Note: the PDK is modified. The flow below ran on ASAP7 with modified .lib files, in which the cells' delays, pin capacitances and power were randomly rescaled. The results are therefore not those of the original ASAP7. The other PDK files (.lef, .gds, wire RC) are unchanged.

[src/rtl/chip_cap_pkg.sv]
// Shared definitions for the chip capture sequencer: state encoding and size defaults.
package chip_cap_pkg;

    localparam int AW_DEF        = 12;
    localparam int HW_DEF        = 16;
    localparam int FCW_DEF       = 16;
    localparam int FRAME_LEN_DEF = 4000;

    typedef enum logic [2:0] {
        ST_IDLE = 3'd0,
        ST_ARM  = 3'd1,
        ST_CAP  = 3'd2,
        ST_DONE = 3'd3,
        ST_HOLD = 3'd4
    } cap_state_e;

endpackage

[src/rtl/chip_cap_hold.sv]
// Loadable holdoff down-counter; `last` marks the final holdoff cycle, `zero` an idle counter.
module chip_cap_hold #(
    parameter int HW = 16
) (
    input  logic          clk_sys,
    input  logic          rst_n,
    input  logic          load,
    input  logic [HW-1:0] load_val,
    input  logic          dec,
    output logic          zero,
    output logic          last
);

    logic [HW-1:0] cnt;

    always_ff @(posedge clk_sys or negedge rst_n) begin
        if (!rst_n)
            cnt <= '0;
        else if (load)
            cnt <= load_val;
        else if (dec && !zero)
            cnt <= cnt - HW'(1);
    end

    assign zero = (cnt == '0);
    assign last = (cnt == HW'(1));

endmodule

[src/rtl/chip_cap_ctrl.sv]
// Capture sequencer: arm -> capture -> host readout -> holdoff, writing accepted samples to a frame buffer.
// Optional trigger timestamp is built when CHIP_CAP_TS_EN is defined; otherwise cap_ts is 0.
module chip_cap_ctrl
    import chip_cap_pkg::*;
#(
    parameter int AW  = AW_DEF,
    parameter int HW  = HW_DEF,
    parameter int FCW = FCW_DEF
) (
    input  logic           clk_sys,
    input  logic           rst_n,
    input  logic [15:0]    d1_data,
    input  logic           d1_vld,
    input  logic [6:0]     sel_path,
    output logic           buf_rdy,
    output logic           wr_en,
    output logic [AW-1:0]  wr_addr,
    output logic [15:0]    wr_data,
    input  logic           cfg_arm,
    input  logic           cfg_stop,
    input  logic           cfg_auto,
    input  logic [AW-1:0]  cfg_len,
    input  logic [HW-1:0]  cfg_holdoff,
    input  logic           rd_done,
    output logic           frame_rdy,
    output logic           irq,
    output logic [6:0]     cap_path,
    output logic [AW-1:0]  cap_len,
    output logic [FCW-1:0] frame_cnt,
    output logic           busy,
    output logic [31:0]    cap_ts
);

    cap_state_e    state, nxt;
    logic [AW-1:0] addr;
    logic [AW-1:0] len_q;
    logic          acc, first_acc;
    logic          start_arm, to_done, hold_load;
    logic          hold_zero, hold_last;

    assign acc       = buf_rdy & d1_vld;
    assign first_acc = acc && (state == ST_ARM);
    assign busy      = (state != ST_IDLE);

    chip_cap_hold #(.HW(HW)) u_hold (
        .clk_sys  (clk_sys),
        .rst_n    (rst_n),
        .load     (hold_load),
        .load_val (cfg_holdoff),
        .dec      (state == ST_HOLD),
        .zero     (hold_zero),
        .last     (hold_last)
    );

    always_comb begin
        nxt       = state;
        start_arm = 1'b0;
        to_done   = 1'b0;
        hold_load = 1'b0;
        if (cfg_stop) begin
            nxt = ST_IDLE;
        end else begin
            case (state)
                ST_IDLE: if (cfg_arm) begin
                    nxt       = ST_ARM;
                    start_arm = 1'b1;
                end
                ST_ARM: if (acc) begin
                    if (len_q == AW'(1)) begin
                        nxt     = ST_DONE;
                        to_done = 1'b1;
                    end else begin
                        nxt = ST_CAP;
                    end
                end
                ST_CAP: if (acc && (addr == len_q - AW'(1))) begin
                    nxt     = ST_DONE;
                    to_done = 1'b1;
                end
                ST_DONE: if (rd_done) begin
                    // A zero holdoff skips HOLD so re-arm follows readout directly
                    if (cfg_holdoff == '0) begin
                        nxt       = cfg_auto ? ST_ARM : ST_IDLE;
                        start_arm = cfg_auto;
                    end else begin
                        nxt       = ST_HOLD;
                        hold_load = 1'b1;
                    end
                end
                ST_HOLD: if (hold_last || hold_zero) begin
                    nxt       = cfg_auto ? ST_ARM : ST_IDLE;
                    start_arm = cfg_auto;
                end
                default: nxt = ST_IDLE;
            endcase
        end
    end

    always_ff @(posedge clk_sys or negedge rst_n) begin
        if (!rst_n) begin
            state     <= ST_IDLE;
            buf_rdy   <= 1'b0;
            wr_en     <= 1'b0;
            wr_addr   <= '0;
            wr_data   <= '0;
            addr      <= '0;
            len_q     <= '0;
            irq       <= 1'b0;
            frame_rdy <= 1'b0;
            cap_len   <= '0;
            frame_cnt <= '0;
            cap_path  <= '0;
        end else begin
            state   <= nxt;
            buf_rdy <= (nxt == ST_ARM) || (nxt == ST_CAP);
            wr_en   <= acc;
            irq     <= to_done;
            if (acc) begin
                wr_addr <= addr;
                wr_data <= d1_data;
                addr    <= addr + AW'(1);
            end
            if (start_arm) begin
                addr  <= '0;
                len_q <= (cfg_len == '0) ? AW'(1) : cfg_len;
            end
            if (first_acc)
                cap_path <= sel_path;
            if (to_done) begin
                frame_rdy <= 1'b1;
                cap_len   <= addr + AW'(1);
                frame_cnt <= frame_cnt + FCW'(1);
            end
            if (cfg_stop || (state == ST_DONE && rd_done))
                frame_rdy <= 1'b0;
        end
    end

`ifdef CHIP_CAP_TS_EN
    logic [31:0] ts_cnt;

    always_ff @(posedge clk_sys or negedge rst_n) begin
        if (!rst_n) begin
            ts_cnt <= '0;
            cap_ts <= '0;
        end else begin
            ts_cnt <= ts_cnt + 32'd1;
            if (first_acc)
                cap_ts <= ts_cnt;
        end
    end
`else
    assign cap_ts = '0;
`endif

endmodule

[config.mk]
export PLATFORM = asap7
export DESIGN_NAME = chip_cap_ctrl
export DESIGN_NICKNAME = d
export VERILOG_FILES = /design/src/rtl/chip_cap_pkg.sv /design/src/rtl/chip_cap_hold.sv /design/src/rtl/chip_cap_ctrl.sv
export SDC_FILE = /design/constraint.sdc
export NUM_CORES = 1
export LEC_CHECK = 0
export BUFFER_PORTS_ARGS = -buffer_cell BUFx4_ASAP7_75t_R
export CAP_MARGIN = 20
export CORE_MARGIN = 1.5
export CORE_UTILIZATION = 32
export CORNER = TC
export DETAILED_ROUTE_END_ITERATION = 12
export MAX_ROUTING_LAYER = M5
export PLACE_DENSITY = 0.54
export SLEW_MARGIN = 10
export SYNTH_ARGS = -nofsm -noshare
export SYNTH_HDL_FRONTEND = slang
export SYNTH_SLANG_ARGS = --single-unit
export TC_NLDM_LIB_FILES = /design/modified/asap7sc7p5t_AO_RVT_TT_nldm_211120.lib /design/modified/asap7sc7p5t_INVBUF_RVT_TT_nldm_220122.lib /design/modified/asap7sc7p5t_OA_RVT_TT_nldm_211120.lib /design/modified/asap7sc7p5t_SIMPLE_RVT_TT_nldm_211120.lib /design/modified/asap7sc7p5t_SEQ_RVT_TT_nldm_220123.lib
[constraint.sdc]
# times in ps, capacitances in fF
create_clock -name clk_sys -period 570 [get_ports clk_sys]
set_input_delay 28.5 -clock clk_sys [delete_from_list [all_inputs] [get_ports clk_sys]]
set_output_delay 28.5 -clock clk_sys [all_outputs]
set_load 0.5 [all_outputs]
[asap7_excerpts/config.mk]
# From asap7/config.mk (excerpt)
# The design's config.mk overrides what is set with ?=.
export DONT_USE_CELLS          = *x1p*_ASAP7* *xp*_ASAP7*
export DONT_USE_CELLS          += SDF* ICG*
export IO_PLACER_H             ?= M4
export IO_PLACER_V             ?= M5
export PLACE_DENSITY ?= 0.60
export MIN_ROUTING_LAYER       ?= M2
export MIN_CLK_ROUTING_LAYER   ?= M4
export MAX_ROUTING_LAYER       ?= M7
[asap7_excerpts/tech.lef]
# From asap7/lef/asap7_tech_1x_201209.lef (excerpt)
LAYER M1
  TYPE ROUTING ;
  DIRECTION VERTICAL ;
  PITCH 0.036 ;
  WIDTH 0.018 ;
END M1
LAYER M2
  TYPE ROUTING ;
  DIRECTION HORIZONTAL ;
  WIDTH 0.018 ;
  PITCH 0.045 0.036 ;
END M2
LAYER M3
  TYPE ROUTING ;
  DIRECTION VERTICAL ;
  PITCH 0.036 ;
  WIDTH 0.018 ;
END M3
LAYER M4
  TYPE ROUTING ;
  DIRECTION HORIZONTAL ;
  PITCH 0.048 ;
  WIDTH 0.024 ;
END M4
LAYER M5
  TYPE ROUTING ;
  DIRECTION VERTICAL ;
  PITCH 0.048 ;
  WIDTH 0.024 ;
END M5
LAYER M6
  TYPE ROUTING ;
  DIRECTION HORIZONTAL ;
  PITCH 0.064 ;
  WIDTH 0.032 ;
END M6
LAYER M7
  TYPE ROUTING ;
  DIRECTION VERTICAL ;
  PITCH 0.064 ;
  WIDTH 0.032 ;
  TYPE ROUTING ;
  DIRECTION VERTICAL ;
END M7
# From asap7/lef/asap7sc7p5t_28_R_1x_220121a.lef (excerpt)
SITE asap7sc7p5t
  CLASS CORE ;
  SIZE 0.054 BY 0.270 ;
END asap7sc7p5t
[asap7_excerpts/setRC.tcl]
# From asap7/setRC.tcl (excerpt)
# Resistance in kohm and capacitance in fF, per um of wire. Final timing uses extracted values instead.
set_layer_rc -layer M2 -resistance 4.62311E-02 -capacitance 1.84542E-01
set_layer_rc -layer M3 -resistance 3.63251E-02 -capacitance 1.53955E-01
set_layer_rc -layer M4 -resistance 2.03083E-02 -capacitance 1.89434E-01
set_layer_rc -layer M5 -resistance 1.93005E-02 -capacitance 1.71593E-01
set_layer_rc -layer M6 -resistance 1.18619E-02 -capacitance 1.76146E-01
set_layer_rc -layer M7 -resistance 1.25311E-02 -capacitance 1.47030E-01
set_wire_rc -signal -resistance 3.23151E-02 -capacitance 1.73323E-01
set_wire_rc -clock -resistance 5.13971E-02 -capacitance 1.44549E-01
[asap7_excerpts/modified/cells.lib]
/* modified .lib: these are not the original PDK's values */
/* Excerpt of the modified library that the flow read. Cells: for some kinds of gate, the type with
   the most total area after synthesis of the first run. It also covers part of the worst setup path
   after synthesis of the first run. Delay tables are given for some arcs of that path, cut to the
   rows and columns near its slews and loads. Of an arc's conditions, only those that set its delay
   on the path are kept. The other tables are samples, cut to their first index points. All files
   have the units and conditions of the first. Everything else is left out. */
/* /design/modified/asap7sc7p5t_AO_RVT_TT_nldm_211120.lib (modified) */
library (asap7sc7p5t_AO_RVT_TT_nldm_211120) {
  delay_model : table_lookup;
  capacitive_load_unit (1,ff);
  leakage_power_unit : "1pW";
  time_unit : "1ps";
  voltage_unit : "1V";
  nom_voltage : 0.7;
  lu_table_template (delay_template_7x7_x1) {
    variable_1 : input_net_transition;
    variable_2 : total_output_net_capacitance;
  }
  cell (AO21x1_ASAP7_75t_R) {
    area : 0.08748;
    leakage_power () {
      value : 120.12;
    }
    pin (Y) {
      direction : output;
      function : "(A1 * A2) + (B)";
      max_capacitance : 46.08;
      timing () {
        related_pin : "A1";
        timing_sense : positive_unate;
        timing_type : combinational;
        cell_rise (delay_template_7x7_x1) {
          index_1 ("5, 10");
          index_2 ("0.72, 1.44, 2.88");
          values ( \
            "19.8576, 23.7552, 30.8374", \
            "21.1771, 25.0728, 32.1485" \
          );
        }
      }
    }
    pin (A1) {
      direction : input;
      capacitance : 0.567145;
    }
    pin (A2) {
      direction : input;
      capacitance : 0.58142;
    }
    pin (B) {
      direction : input;
      capacitance : 0.582152;
    }
  }
}
/* /design/modified/asap7sc7p5t_INVBUF_RVT_TT_nldm_220122.lib (modified) */
library (asap7sc7p5t_INVBUF_RVT_TT_nldm_211120) {
  lu_table_template (delay_template_7x7_x1) {
    variable_1 : input_net_transition;
    variable_2 : total_output_net_capacitance;
  }
  power_lut_template (power_template_7x7_x1) {
    variable_1 : input_transition_time;
    variable_2 : total_output_net_capacitance;
  }
  cell (BUFx2_ASAP7_75t_R) {
    area : 0.0729;
    leakage_power () {
      value : 136.426;
    }
    pin (Y) {
      direction : output;
      function : "A";
      max_capacitance : 92.16;
      internal_power () {
        related_pin : "A";
        rise_power (power_template_7x7_x1) {
          index_1 ("5, 10");
          index_2 ("1.44, 2.88, 5.76");
          values ( \
            "0.326731, 0.342356, 0.356465", \
            "0.319878, 0.334206, 0.350184" \
          );
        }
      }
    }
    pin (A) {
      direction : input;
      capacitance : 0.544965;
    }
  }
  cell (BUFx6f_ASAP7_75t_R) {
    area : 0.1458;
    pin (Y) {
      direction : output;
      function : "A";
      max_capacitance : 184.32;
      timing () {
        related_pin : "A";
        timing_sense : positive_unate;
        timing_type : combinational;
        cell_fall (delay_template_7x7_x1) {
          index_1 ("10, 20, 40");
          index_2 ("5.76, 11.52");
          values ( \
            "18.74, 22.2814", \
            "22.0702, 25.6119", \
            "27.8262, 31.4909" \
          );
        }
      }
    }
    pin (A) {
      direction : input;
      capacitance : 1.22693;
    }
  }
  cell (INVx1_ASAP7_75t_R) {
    area : 0.04374;
    leakage_power () {
      value : 48.6009;
    }
    pin (Y) {
      direction : output;
      function : "!A";
      max_capacitance : 46.08;
      timing () {
        related_pin : "A";
        timing_sense : negative_unate;
        timing_type : combinational;
        cell_rise (delay_template_7x7_x1) {
          index_1 ("5, 10");
          index_2 ("0.72, 1.44, 2.88");
          values ( \
            "11.1896, 15.9428, 25.2323", \
            "14.093, 18.8178, 28.0469" \
          );
        }
      }
      internal_power () {
        related_pin : "A";
        rise_power (power_template_7x7_x1) {
          index_1 ("5, 10, 20");
          index_2 ("0.72, 1.44");
          values ( \
            "0.228563, 0.234543", \
            "0.218526, 0.224167", \
            "0.215006, 0.218573" \
          );
        }
      }
    }
    pin (A) {
      direction : input;
      capacitance : 0.694319;
    }
  }
}
/* /design/modified/asap7sc7p5t_OA_RVT_TT_nldm_211120.lib (modified) */
library (asap7sc7p5t_OA_RVT_TT_nldm_211120) {
  lu_table_template (delay_template_7x7_x1) {
    variable_1 : input_net_transition;
    variable_2 : total_output_net_capacitance;
  }
  cell (OA21x2_ASAP7_75t_R) {
    area : 0.10206;
    leakage_power () {
      value : 113.806;
    }
    pin (Y) {
      direction : output;
      function : "(A1 * B) + (A2 * B)";
      max_capacitance : 92.16;
    }
    pin (A1) {
      direction : input;
      capacitance : 0.54359;
    }
    pin (A2) {
      direction : input;
      capacitance : 0.573193;
    }
    pin (B) {
      direction : input;
      capacitance : 0.561201;
    }
  }
  cell (OA22x2_ASAP7_75t_R) {
    area : 0.1458;
    pin (Y) {
      direction : output;
      function : "(A1 * B1) + (A1 * B2) + (A2 * B1) + (A2 * B2)";
      max_capacitance : 92.16;
      timing () {
        related_pin : "B2";
        timing_sense : positive_unate;
        timing_type : combinational;
        when : "(A1 * !A2 * !B1)";
        cell_fall (delay_template_7x7_x1) {
          index_1 ("20, 40, 80");
          index_2 ("1.44, 2.88, 5.76");
          values ( \
            "40.2233, 45.0377, 52.8749", \
            "48.5816, 53.398, 61.2508", \
            "61.5895, 66.6786, 74.7927" \
          );
        }
      }
    }
    pin (A1) {
      direction : input;
      capacitance : 0.53629;
    }
    pin (A2) {
      direction : input;
      capacitance : 0.574146;
    }
    pin (B1) {
      direction : input;
      capacitance : 0.490149;
    }
    pin (B2) {
      direction : input;
      capacitance : 0.543566;
    }
  }
}
/* /design/modified/asap7sc7p5t_SIMPLE_RVT_TT_nldm_211120.lib (modified) */
library (asap7sc7p5t_SIMPLE_RVT_TT_nldm_211120) {
  lu_table_template (delay_template_7x7_x1) {
    variable_1 : input_net_transition;
    variable_2 : total_output_net_capacitance;
  }
  cell (AND3x1_ASAP7_75t_R) {
    area : 0.08748;
    leakage_power () {
      value : 112.851;
    }
    pin (Y) {
      direction : output;
      function : "(A * B * C)";
      max_capacitance : 46.08;
    }
    pin (A) {
      direction : input;
      capacitance : 0.572062;
    }
    pin (B) {
      direction : input;
      capacitance : 0.536425;
    }
    pin (C) {
      direction : input;
      capacitance : 0.535721;
    }
  }
  cell (AND5x1_ASAP7_75t_R) {
    area : 0.11664;
    pin (Y) {
      direction : output;
      function : "(A * B * C * D * E)";
      max_capacitance : 368.64;
      timing () {
        related_pin : "C";
        timing_sense : positive_unate;
        timing_type : combinational;
        cell_rise (delay_template_7x7_x1) {
          index_1 ("20, 40, 80");
          index_2 ("5.76, 11.52");
          values ( \
            "72.0258, 99.3271", \
            "76.2082, 103.535", \
            "83.4538, 110.981" \
          );
        }
      }
    }
    pin (A) {
      direction : input;
      capacitance : 0.49999;
    }
    pin (B) {
      direction : input;
      capacitance : 0.453632;
    }
    pin (C) {
      direction : input;
      capacitance : 0.452732;
    }
    pin (D) {
      direction : input;
      capacitance : 0.454128;
    }
    pin (E) {
      direction : input;
      capacitance : 0.489873;
    }
  }
  cell (NAND2x1_ASAP7_75t_R) {
    area : 0.08748;
    leakage_power () {
      value : 54.7413;
    }
    pin (Y) {
      direction : output;
      function : "(!A) + (!B)";
      max_capacitance : 46.08;
      timing () {
        related_pin : "A";
        timing_sense : negative_unate;
        timing_type : combinational;
        cell_rise (delay_template_7x7_x1) {
          index_1 ("5, 10");
          index_2 ("0.72, 1.44, 2.88");
          values ( \
            "14.0091, 18.0108, 25.8158", \
            "16.3249, 20.4579, 28.2369" \
          );
        }
      }
    }
    pin (A) {
      direction : input;
      capacitance : 1.24763;
    }
    pin (B) {
      direction : input;
      capacitance : 1.24782;
    }
  }
  cell (NOR2x1_ASAP7_75t_R) {
    area : 0.08748;
    leakage_power () {
      value : 52.5202;
    }
    pin (Y) {
      direction : output;
      function : "(!A * !B)";
      max_capacitance : 46.08;
      timing () {
        related_pin : "A";
        timing_sense : negative_unate;
        timing_type : combinational;
        cell_rise (delay_template_7x7_x1) {
          index_1 ("5, 10, 20");
          index_2 ("0.72, 1.44, 2.88");
          values ( \
            "11.3003, 14.7164, 21.4461", \
            "13.1311, 16.5741, 23.3388", \
            "16.0377, 19.869, 26.6699" \
          );
        }
      }
    }
    pin (A) {
      direction : input;
      capacitance : 1.17159;
    }
    pin (B) {
      direction : input;
      capacitance : 1.1901;
    }
  }
  cell (OR3x1_ASAP7_75t_R) {
    area : 0.08748;
    leakage_power () {
      value : 67.1748;
    }
    pin (Y) {
      direction : output;
      function : "(A) + (B) + (C)";
      max_capacitance : 46.08;
    }
    pin (A) {
      direction : input;
      capacitance : 0.709811;
    }
    pin (B) {
      direction : input;
      capacitance : 0.663674;
    }
    pin (C) {
      direction : input;
      capacitance : 0.664018;
    }
  }
  cell (OR5x1_ASAP7_75t_R) {
    area : 0.11664;
    pin (Y) {
      direction : output;
      function : "(A) + (B) + (C) + (D) + (E)";
      max_capacitance : 46.08;
      timing () {
        related_pin : "A";
        timing_sense : positive_unate;
        timing_type : combinational;
        cell_fall (delay_template_7x7_x1) {
          index_1 ("10, 20");
          index_2 ("0.72, 1.44");
          values ( \
            "40.6028, 45.5025", \
            "42.8395, 47.7462" \
          );
        }
      }
    }
    pin (A) {
      direction : input;
      capacitance : 0.619993;
    }
    pin (B) {
      direction : input;
      capacitance : 0.5636;
    }
    pin (C) {
      direction : input;
      capacitance : 0.561607;
    }
    pin (D) {
      direction : input;
      capacitance : 0.562363;
    }
    pin (E) {
      direction : input;
      capacitance : 0.607133;
    }
  }
  cell (TIEHIx1_ASAP7_75t_R) {
    area : 0.04374;
    leakage_power () {
      value : 1.12235;
    }
    pin (H) {
      direction : output;
      function : "1";
    }
  }
  cell (XNOR2x1_ASAP7_75t_R) {
    area : 0.17496;
    pin (Y) {
      direction : output;
      function : "(A * B) + (!A * !B)";
      max_capacitance : 46.08;
      timing () {
        related_pin : "B";
        timing_sense : negative_unate;
        timing_type : combinational;
        when : "!A";
        cell_rise (delay_template_7x7_x1) {
          index_1 ("20, 40, 80");
          index_2 ("0.72, 1.44");
          values ( \
            "13.6937, 16.7567", \
            "17.1947, 20.8326", \
            "22.1934, 26.7495" \
          );
        }
      }
    }
    pin (A) {
      direction : input;
      capacitance : 1.50436;
    }
    pin (B) {
      direction : input;
      capacitance : 1.50119;
    }
  }
  cell (XNOR2x2_ASAP7_75t_R) {
    area : 0.16038;
    leakage_power () {
      value : 160.845;
    }
    pin (Y) {
      direction : output;
      function : "(A * B) + (!A * !B)";
      max_capacitance : 92.16;
      timing () {
        related_pin : "B";
        timing_sense : negative_unate;
        timing_type : combinational;
        when : "!A";
        cell_fall (delay_template_7x7_x1) {
          index_1 ("20, 40, 80");
          index_2 ("1.44, 2.88");
          values ( \
            "37.4734, 41.0453", \
            "41.3186, 44.8858", \
            "46.8353, 50.3767" \
          );
        }
      }
    }
    pin (A) {
      direction : input;
      capacitance : 0.962928;
    }
    pin (B) {
      direction : input;
      capacitance : 0.930945;
    }
  }
}
/* /design/modified/asap7sc7p5t_SEQ_RVT_TT_nldm_220123.lib (modified) */
library (asap7sc7p5t_SEQ_RVT_TT_nldm_220123) {
  lu_table_template (delay_template_7x7) {
    variable_1 : input_net_transition;
    variable_2 : total_output_net_capacitance;
  }
  power_lut_template (passive_power_template_7x1) {
    variable_1 : input_transition_time;
  }
  cell (DFFASRHQNx1_ASAP7_75t_R) {
    area : 0.37908;
    leakage_power () {
      value : 372.236;
    }
    pin (QN) {
      direction : output;
      function : "IQN";
      max_capacitance : 46.08;
      timing () {
        related_pin : "CLK";
        timing_sense : non_unate;
        timing_type : rising_edge;
        cell_rise (delay_template_7x7) {
          index_1 ("5, 10");
          index_2 ("2.88, 5.76");
          values ( \
            "72.1518, 87.8107", \
            "74.0707, 89.7306" \
          );
        }
      }
    }
    pin (CLK) {
      direction : input;
      capacitance : 0.620285;
      internal_power () {
        when : "(!D * !RESETN * !SETN * !QN)";
        rise_power (passive_power_template_7x1) {
          index_1 ("5, 10, 20");
          values ( \
            "0.477955, 0.472753, 0.464018" \
          );
        }
      }
    }
    pin (D) {
      direction : input;
      capacitance : 0.75265;
    }
    pin (RESETN) {
      direction : input;
      capacitance : 0.991319;
    }
    pin (SETN) {
      direction : input;
      capacitance : 1.44646;
    }
    ff (IQN,IQNN) {
      clear : "!SETN";
      clocked_on : "CLK";
      next_state : "!D";
      preset : "!RESETN";
    }
  }
}
(results with the modified .lib)
# == Cells and area after synthesis of the first run, for the excerpt's cell types ==
# synth_cells_by_type
cell_type,count,total_area_um2
DFFASRHQNx1,110,41.699
BUFx2,57,4.155
INVx1,93,4.068
OA21x2,39,3.980
AO21x1,45,3.937
NAND2x1,45,3.937
XNOR2x2,22,3.528
AND3x1,39,3.412
OR3x1,27,2.362
NOR2x1,13,1.137
XNOR2x1,6,1.050
OR5x1,7,0.816
AND5x1,5,0.583
BUFx6f,3,0.437
OA22x2,2,0.292
TIEHIx1,1,0.044
types not in the excerpt (24),140,16.505
all cells,654,91.941

# == Slew, load and delay along the worst setup path after synthesis of the first run ==
# OpenSTA, ideal clock, no wires.
# synth_path_start
kind,register to register
launch_clock_arrival_ps,0.0
# synth_arcs
cell_type,arc,edge_in_out,in_slew_ps,load_cap_fF,cell_delay_ps
DFFASRHQNx1,CLK->QN,rise->rise,0.0,4.18,77.3
AND5x1,C->Y,rise->rise,55.6,0.93,56.1
XNOR2x2,B->Y,rise->fall,22.2,1.90,39.0
OR5x1,A->Y,fall->fall,13.3,0.56,40.3
OR5x1,D->Y,fall->fall,16.2,1.07,53.2
OA22x2,B2->Y,fall->fall,20.4,1.79,41.5
BUFx6f,A->Y,fall->fall,17.3,8.83,23.1
OR4x1,C->Y,fall->fall,13.9,2.06,48.3
XNOR2x1,B->Y,fall->rise,25.5,0.75,14.8
# synth_path_end
arrival_ps,393.5
required_ps,538.4
slack_ps,144.9

(results with the modified .lib)
==> results by group, run 1 <==
Run status
  – Status: finished, final reports clean

Worst setup path
  – Crit start category: register
  – Worst path buffer plus inverter count: 0
  – Crit-path max cell delay: between 90 and 100 ps
  – Crit Path Class: register to register
  – Req. time, crit path: 621 ps
  – CP dominant cell by count: AOI211x1
  – Worst Path Max Fanout: 11
  – CP arrival: 553 ps
  – R2R setup slack: 68 ps
  – Crit-path slowest cell: AND4x1
  – Crit path cell chain: AND4x1, AOI211x1, AOI211x1, AO211x2, OA22x2, NOR3x1, XNOR2x2
  – Crit end category: register
  – Delay-heaviest family, CP: compound AO/OA/AOI/OAI gates

Floorplan
  – FP Rows: 62
  – Die width: 20.0 µm
  – Initial core utilization: 32.5%
  – Die Span Y: 20.0 µm
  – Die area: roughly 400 µm²
  – Core area: roughly 280 µm²
  – I/O pins: 158

Clocking
  – H-tree depth: 3
  – Clock-pin slew on the worst setup and hold paths: 36 ps
  – Clk buf depth: 2
  – TritonCTS buffer count: 9
  – TritonCTS clock tree: done
  – Clk root buf: BUFx4
  – Post-CTS Resized: 0
  – Worst-skew pair later-pin latency: 68 ps
  – # clock sinks: 110

Cells and area
  – Antenna Cells: 0
  – Final #Nets: slightly below 1000
  – Final Util: 41.2%
  – Area Overhead vs Synth: 26.9%
  – Layout cell share with drive strength beyond 1: about 36%

STA
  – Hold WS: between 5 and 6 ps
  – Period utilization: 88.1%
  – Final critical-path required period: 502 ps
  – PnR worst setup slack: 67.9 ps
  – Final Skew: 6.99 ps
  – Fmax: 1.99 GHz
  – Worst-Margin Slew: 225 ps
  – Slew headroom: ~30%
  – TNS Setup: 0 ps
  – Final setup viols: 0
  – RSZ-0062 raised after global routing: no
  – Final Hold Vio Count: 0
  – Final Slew Violations: 0

Synthesis
  – Dominant synthesized flop cell: DFFASRHQNx1
  – Synth unique cells: 40
  – Post-synthesis compound-gate area fraction: 14.6%
  – Simple-Gate Fraction of Synth Area: between 20% and 30%
  – Xor/xnor share of the synthesized area: 7.94%
  – #FFs+latches synth: between 100 and 150
  – Mapped Cells: 654
  – Synthesized-area fraction occupied by adder cells: 0%
  – Synth Cell Area: 91.9 µm²
  – Leading post-synthesis cells by cell area: DFFASRHQNx1 (45%), BUFx2 (4.5%), INVx1 (4.4%), OA21x2 (4.3%), AO21x1 (4.3%)
  – Combinational family with the most area after synthesis: simple AND/OR/NAND/NOR gates
  – Synth top area share: around 45%
  – Syn avg cell area: about 0.14 µm²
  – Syn. warnings: 1
  – Dominant cell type by area after synthesis: DFFASRHQNx1
  – Sequential element share of the synthesized area: 45.4%
  – Ys async rst share: 100%

Route
  – Total Wirelength: 2060 µm
  – Vias: around 6600
  – Drt via density: a little over 6
  – DR pass1 iterations: 4
  – Final ANT Viol Nets: 0
  – Routed length per instance: just under 2 µm
  – Iter 0 DRT Violations: 142
  – # DRC: 0

Global route
  – Total gr overflow: 0
  – Vias in the first global route: 6039
  – Largest net degree at the start of global routing: 65
  – Global-route wire length before repair: 3230 µm
  – Tot GR Track Use: 8.12%

Job
  – Max-cap viol count: 0

Min path
  – Hold Crit Class: input port to register

Power and ir drop
  – Peak VDD IR: 2.52 mV
  – P_leak: 82.8 nW
  – Cell Pwr Density: between 8000 and 9000 nW/µm²

Placement
  – Placer Congestion: a little under 0.6
  – Place WS: 76.2 ps
  – Hpwl dp: 1560 µm
  – I/O Buffers: 125
sequential cells by signal, summed over array words and instances (netlist names):
signal,count
frame_cnt,16
u_hold.cnt,16
wr_data,16
addr,12
cap_len,12
len_q,12
wr_addr,12
cap_path,7
state,3
buf_rdy,1
frame_rdy,1
irq,1
wr_en,1
through the flow:
stage / instance area [µm²] / cells / total power [W]
after floorplan: 98.1 / 794 / 0.000663
after global placement: 110 / 987 / 0.000779
after detailed placement: 110 / 987 / 0.000779
after CTS: 116 / 1053 / 0.000981
after global routing: 117 / 1059 / 0.00100
final: 117 / 1059 / 0.000977
logic make-up after synthesis:
logic type | Yosys count
and+or+nand+nor | 214
buffers and inverters | 161
AOI/OAI and AO/OA | 122
DFF | 110
xor gates and xnor gates | 45
other | 2
cells in the final DEF, fill, tap and decap left out, drive strengths merged:
cell       netlist  layout
AND2            29      29
OA22             2       2
TIELO            1      32
AND4            14      14
AND3            39      39
XOR2            17      17
OR4             16      16
AO32             3       3
BUF             66     202
AO221            5       5
OA211            2       2
NOR2            14      14
OR3             27      27
AOI21            4       4
AND5             5       5
OAI21            9       9
OR5              7       7
NAND2           45      45
OA21            39      39
INV             95      98
OAI22            1       1
XNOR2           28      28
CKINVDC          0       2
AO22             1       1
DFFASRHQN      110     110
OR2             11      11
NOR3             4       4
TIEHI            1     110
AO222            2       2
AO21            45      45
AO211            2       2
OA31             1       1
NAND3            3       3
AOI211           6       6
metal layers:
layer	GRT usage, %	wire [µm]	vias to the layer above
M7	-	0	-
M5	2.91	126	0
M1	-	-	2533
M4	1.28	118	103
M3	11.3	925	330
M6	-	0	0
M2	15.3	893	3636
final timing paths:
| check | from | end | depth (start not counted) |
|---|---|---|---|
| max in group asynchronous | rst_n | state[0] | 4 |
| worst max register to register | len_q[2] | frame_cnt[7] | 7 |
| worst min register to register | wr_addr[0] | wr_addr[0] | 1 |
| worst min-delay path | cfg_len[4] | len_q[4] | 3 |
| min in group asynchronous | rst_n | wr_addr[11] | 3 |
| worst max-delay path | len_q[2] | frame_cnt[7] | 7 |
tightest hold or removal path, cell delays in order:
cell	delay [ps]
BUFx2	14
BUFx4	23
OA21x2	30
cells in the mapped netlist, drive strengths merged (6+ instances only):
library cell	count
INV	95
OR4	16
OR2	11
BUF	66
NAND2	45
AND2	29
XNOR2	28
XOR2	17
AND3	39
OR3	27
AO21	45
OR5	7
AOI211	6
DFFASRHQN	110
OAI21	9
OA21	39
AND4	14
NOR2	14
power breakdown:
| group | switching [W] | internal (W) |
|---|---|---|
| Sequential | 0.0000391 | 0.000421 |
| Clock | 0.000101 | 0.0000997 |
| Combinational | 0.0000922 | 0.000223 |
layout make-up:
type	instances	area [µm²]
tie	142	6.21
clock buffer	10	1.36
tap	124	3.62
fill	1480	166
inverter	95	4.21
sequential	110	41.7
timing repair buffer	192	17.8
multi-input combinational	381	40.8
clock inverter	5	0.948
timing repair:
action,in CTS,in global routing
setup endpoints to repair,0,0
hold buffers,51,6
endpoints found under the hold margin,109,6
setup buffers,0,0
(Power assumes the default switching activity.)
==> inputs of run 2 (changes only) <==
MAX_ROUTING_LAYER = not set   (was M5)
(results with the modified .lib)
==> results by group, run 2 (same netlist as run 1, synthesis figures left out) <==
STA
  – Final setup viols: 0
  – Hold WS: -8.85 ps
  – Final Hold Vio Count: 10
  – Final critical-path required period: a little under 500 ps
  – Final Slew Violations: 0
  – Fmax: 2.01 GHz
  – Final Skew: 7.11 ps
  – Worst-Margin Slew: 256 ps
  – RSZ-0062 raised after global routing: no
  – Slew headroom: ~20%
  – Period utilization: 87.2%
  – TNS Setup: 0 ps

Clocking
  – Worst-skew pair later-pin latency: slightly below 70 ps
  – H-tree depth: 3
  – Post-CTS setup buffers: 0
  – Post-CTS Resized: 0
  – TritonCTS clock tree: done
  – TritonCTS buffer count: 9
  – Clk root buf: BUFx4
  – Clock-pin slew on the worst setup and hold paths: 40 ps
  – # clock sinks: 110
  – Clk buf depth: 2
  – Hold_buf cts: 49

Min path
  – Hold Crit Class: input port to async pin

Global route
  – Vias in the first global route: 6213
  – Total gr overflow: 0
  – Largest net degree at the start of global routing: 72
  – Global-route wire length before repair: between 3000 and 4000 µm
  – Tot GR Track Use: 6.28%

Cells and area
  – Area Overhead vs Synth: 26.5%
  – Layout cell share with drive strength beyond 1: around 36%
  – Filler Cell Count: approximately 1500
  – Most common cell after layout, fill and taps aside: BUFx4
  – Final #Nets: just under 1000
  – Non-Filler Instances: 1054
  – Antenna Cells: 0
  – Area of the multi-input gates: a little over 40 µm²
  – Reg area: approximately 42 µm²
  – Leading cell types in the layout, fill and taps excluded: BUFx4 (134), DFFASRHQNx1 (110), TIEHIx1 (110)
  – Largest registers: frame_cnt: 16 flops, u_hold.cnt: 16 flops, wr_data: 16 flops

Floorplan
  – Die Span Y: 20.0 µm
  – Core area: about 280 µm²
  – FP Rows: between 60 and 70
  – I/O pins: about 160
  – Die area: 398 µm²
  – Initial core utilization: about a third
  – Die width: ~20 µm

Worst setup path
  – Worst r2r dst: frame_cnt[15]
  – Crit Path Class: register to register
  – Worst Path Max Fanout: 11
  – Worst path buffer plus inverter count: 0
  – R2R setup slack: 73 ps
  – Crit path cell chain: AND4x1, AND3x1, XNOR2x2, OR5x1, OA22x2, OR5x1, XNOR2x2
  – Crit start category: register
  – Delay-heaviest family, CP: simple AND/OR/NAND/NOR gates
  – Crit end category: register
  – Crit-path max cell delay: ~100 ps
  – Crit-path slowest cell: AND4x1
  – Req. time, crit path: just over 600 ps
  – Reg2Reg Depth: 7
  – CP Launch Point: len_q[2]
  – CP arrival: 549 ps
  – FF-to-FF Start: len_q[2]

Route
  – DR pass1 iterations: 4
  – # DRC: 0
  – Total Wirelength: 2070 µm
  – Iter 0 DRT Violations: between 100 and 150
  – Drt via density: ~6.3
  – Final ANT Viol Nets: 0
  – Routed length per instance: 1.96 µm
  – Vias: 6625

Placement
  – Hpwl dp: 1540 µm
  – Placer Congestion: roughly 0.54
  – I/O Buffers: about 130
  – Inst Count DP: 987

Power and ir drop
  – Pint: 0.000747 W
  – Sequential Power Share: a little under half
  – Psw: 0.000231 W
  – Peak VDD IR: 2.57 mV
  – P_leak: 82.5 nW
  – Clock Power Share: 20.8%
  – Sw Share: between 20% and 30%
  – Cell Pwr Density: 8410 nW/µm²
  – Logic pwr share: 32.1%

Run status
  – Status: finished with violations
  – Failing checks: negative hold slack

Job
  – Max-cap viol count: 0
-- run 2: cell count changes in the layout (fill, tap and decap cells not counted), sizes merged --
cell	change
BUF	-5
-- run 2: layout make-up --
cell class                 count  share of cell area [%]
clock buffer                  11                    1.24
clock inverter                 5                   0.790
inverter                      95                    3.62
multi-input combinational    381                    35.1
sequential                   110                    35.9
tap                          124                    3.11
tie                          142                    5.34
timing repair buffer         186                    15.0
-- run 2: power groups by stage --
stage               Clock, W  Combinational [W]  Sequential, W
detailed placement         0           0.000307       0.000472
global route        0.000214           0.000328       0.000463
global placement           0           0.000306       0.000472
floorplan                  0           0.000200       0.000463
CTS                 0.000207           0.000317       0.000460
finish              0.000204           0.000315       0.000460
-- run 2: worst max path at each step --
stage | end | slack, ps | cells after the start
2_1_floorplan | frame_cnt[14] | 145 | 8
3_3_place_gp | frame_cnt[15] | 82 | 7
3_5_place_dp | frame_cnt[7] | 79 | 7
4_1_cts | frame_cnt[7] | 73 | 7
5_1_grt | frame_cnt[7] | 48 | 7
6_report | frame_cnt[15] | 73 | 7
-- run 2: routing by layer --
| metal | track usage [%] | vias up | wire length [µm] |
|---|---|---|---|
| M5 | 2.26 | 0 | 104 |
| M7 | 0 | - | 0 |
| M1 | - | 2520 | - |
| M3 | 11.8 | 324 | 943 |
| M2 | 15.0 | 3678 | 890 |
| M4 | 1.72 | 103 | 132 |
| M6 | 0 | 0 | 0 |
-- run 2: stage by stage --
| stage | utilization, % | power [W] | instance area (µm²) | setup slack, ps |
|---|---|---|---|---|
| final | 41.1 | 0.000979 | 116 | 72.7 |
| after floorplan | - | 0.000663 | 98.1 | 145 |
| after global routing | 41.1 | 0.00101 | 116 | 48.4 |
| after global placement | 39.0 | 0.000779 | 110 | 82.2 |
| after CTS | 41.1 | 0.000985 | 116 | 73.2 |
| after detailed placement | 39.0 | 0.000779 | 110 | 79.1 |
==> inputs of run 3 (changes only) <==
CORE_MARGIN = not set   (was 1.5)
CTS_BUF_LIST = BUFx8_ASAP7_75t_R   (was not set)
CTS_CLUSTER_SIZE = 20   (was not set)
(results with the modified .lib)
==> results by group, run 3 (same netlist as run 1, synthesis figures left out) <==
Run status
  – Status: finished, final reports clean

Placement
  – Hpwl dp: 1460 µm
  – Inst Count DP: 988
  – I/O Buffers: approximately 130
  – Place WS: 73.3 ps
  – Placer Congestion: 0.532

Cells and area
  – Reg area: 41.7 µm²
  – Final #Nets: 939
  – Antenna Cells: 0
  – Area of the multi-input gates: approximately 41 µm²
  – Largest registers: frame_cnt: 16 flops, u_hold.cnt: 16 flops, wr_data: 16 flops
  – Area Overhead vs Synth: 23.7%
  – Layout cell share with drive strength beyond 1: 32.5%
  – Most common cell after layout, fill and taps aside: BUFx4
  – Filler Cell Count: 1490
  – Non-Filler Instances: 1010
  – Final Util: 40.2%
  – Leading cell types in the layout, fill and taps excluded: BUFx4 (125), DFFASRHQNx1 (110), TIEHIx1 (110)

Clocking
  – TritonCTS buffer count: 9
  – Clk root buf: BUFx8
  – TritonCTS clock tree: done
  – H-tree depth: 3
  – Clock-pin slew on the worst setup and hold paths: ~24 ps
  – Worst-skew pair later-pin latency: around 57 ps
  – # clock sinks: 110
  – Clk buf depth: 2

Floorplan
  – I/O pins: 158
  – Die Span Y: 19.0 µm
  – Die area: around 360 µm²
  – Initial core utilization: 32.5%
  – Core area: 283 µm²
  – Die width: 19.0 µm
  – FP Rows: 62

Route
  – # DRC: 0
  – Routed length per instance: between 1.5 and 2 µm
  – DR pass1 iterations: 3
  – Vias: 6376
  – Iter 0 DRT Violations: between 200 and 250
  – Final ANT Viol Nets: 0
  – Total Wirelength: 1940 µm
  – Drt via density: 6.31

Worst setup path
  – Req. time, crit path: 607 ps
  – R2R setup slack: approximately 70 ps
  – Crit-path slowest cell: AND4x1
  – Crit-path max cell delay: ~98 ps
  – Delay-heaviest family, CP: simple AND/OR/NAND/NOR gates
  – Worst r2r dst: frame_cnt[15]
  – Reg2Reg Depth: 7
  – Crit Path Class: register to register
  – Worst Path Max Fanout: 11
  – Crit start category: register
  – FF-to-FF Start: len_q[2]
  – Crit end category: register
  – Worst path buffer plus inverter count: 0
  – Crit path cell chain: AND4x1, AND3x1, XNOR2x2, OR5x1, OA22x2, OR5x1, XNOR2x2
  – CP arrival: 538 ps

STA
  – Period utilization: 87.9%
  – Fmax: 2.00 GHz
  – PnR worst setup slack: 68.9 ps
  – Final Slew Violations: 0
  – RSZ-0062 raised after global routing: no
  – Final Hold Vio Count: 0
  – Worst-Margin Slew: 188 ps
  – Slew headroom: 41.3%
  – Final Skew: 6.12 ps
  – Final critical-path required period: around 500 ps
  – TNS Setup: 0 ps
  – Final setup viols: 0

Min path
  – Min-delay src: cfg_len[5]
  – Hold Crit Class: input port to register
  – Hold Path End: len_q[5]
  – Cells on Worst Hold Path: 2

Global route
  – Largest net degree at the start of global routing: 60
  – Global-route wire length before repair: 3060 µm
  – Total gr overflow: 0
  – Tot GR Track Use: 6.61%
  – Vias in the first global route: 6047

Power and ir drop
  – Tot Pwr: 0.000996 W
  – Cell Pwr Density: between 8000 and 9000 nW/µm²
  – P_leak: about 80 nW
  – Peak VDD IR: 2.09 mV

Job
  – Max-cap viol count: 0
## run 3: cell types whose count changed in the layout (fill, tap and decap cells not counted), moves of 2 or more
cell / change
BUFx2: -45
BUFx4: -9
BUFx8: +9
INVx5: -2
INVx6: +2
## run 3: area by class of cell
type / instances / share of cell area [%]
Clock buffer: 9 / 1.38
Clock inverter: 7 / 1.22
Inverter: 95 / 3.71
Multi-Input combinational cell: 381 / 35.9
Sequential cell: 110 / 36.7
Tap cell: 124 / 3.18
Tie cell: 142 / 5.46
Timing Repair Buffer: 142 / 12.5
## run 3: per-stage QoR
stage	instance area (µm²)	hold WS [ps]
after floorplan	98.1	5.01
after global placement	110	56.8
after detailed placement	110	57.2
after CTS	114	2.04
after global routing	114	1.04
final	114	5.00
## run 3: where the power goes
group          switching (W)  internal, W  total [W]
logic              0.0000911     0.000216   0.000307
registers          0.0000378     0.000423   0.000461
clock network       0.000108     0.000119   0.000227
## run 3: metal layers
layer / vias up / wire (µm) / track usage, %
M7: - / 0 / 0
M6: 0 / 0 / 0
M5: 0 / 84 / 2.32
M4: 99 / 131 / 1.94
M3: 294 / 869 / 12.1
M2: 3552 / 858 / 16.3
M1: 2431 / - / -
## run 3: worst max path at each step
stage                        start       endpoint  slack (ps)  depth (start not counted)
final                     len_q[2]  frame_cnt[15]          69                          7
after global routing      len_q[2]   frame_cnt[7]          50                          7
after CTS                 len_q[2]   frame_cnt[7]          70                          7
after detailed placement  len_q[2]   frame_cnt[7]          73                          7
after global placement    len_q[2]  frame_cnt[15]          82                          7
after floorplan           len_q[2]  frame_cnt[14]         145                          8
## run 3: repair_timing
item                      CTS  global route
hold buffers                5             1
resized for setup           0             0
setup buffers               0             0
hold endpoints to repair   38             1
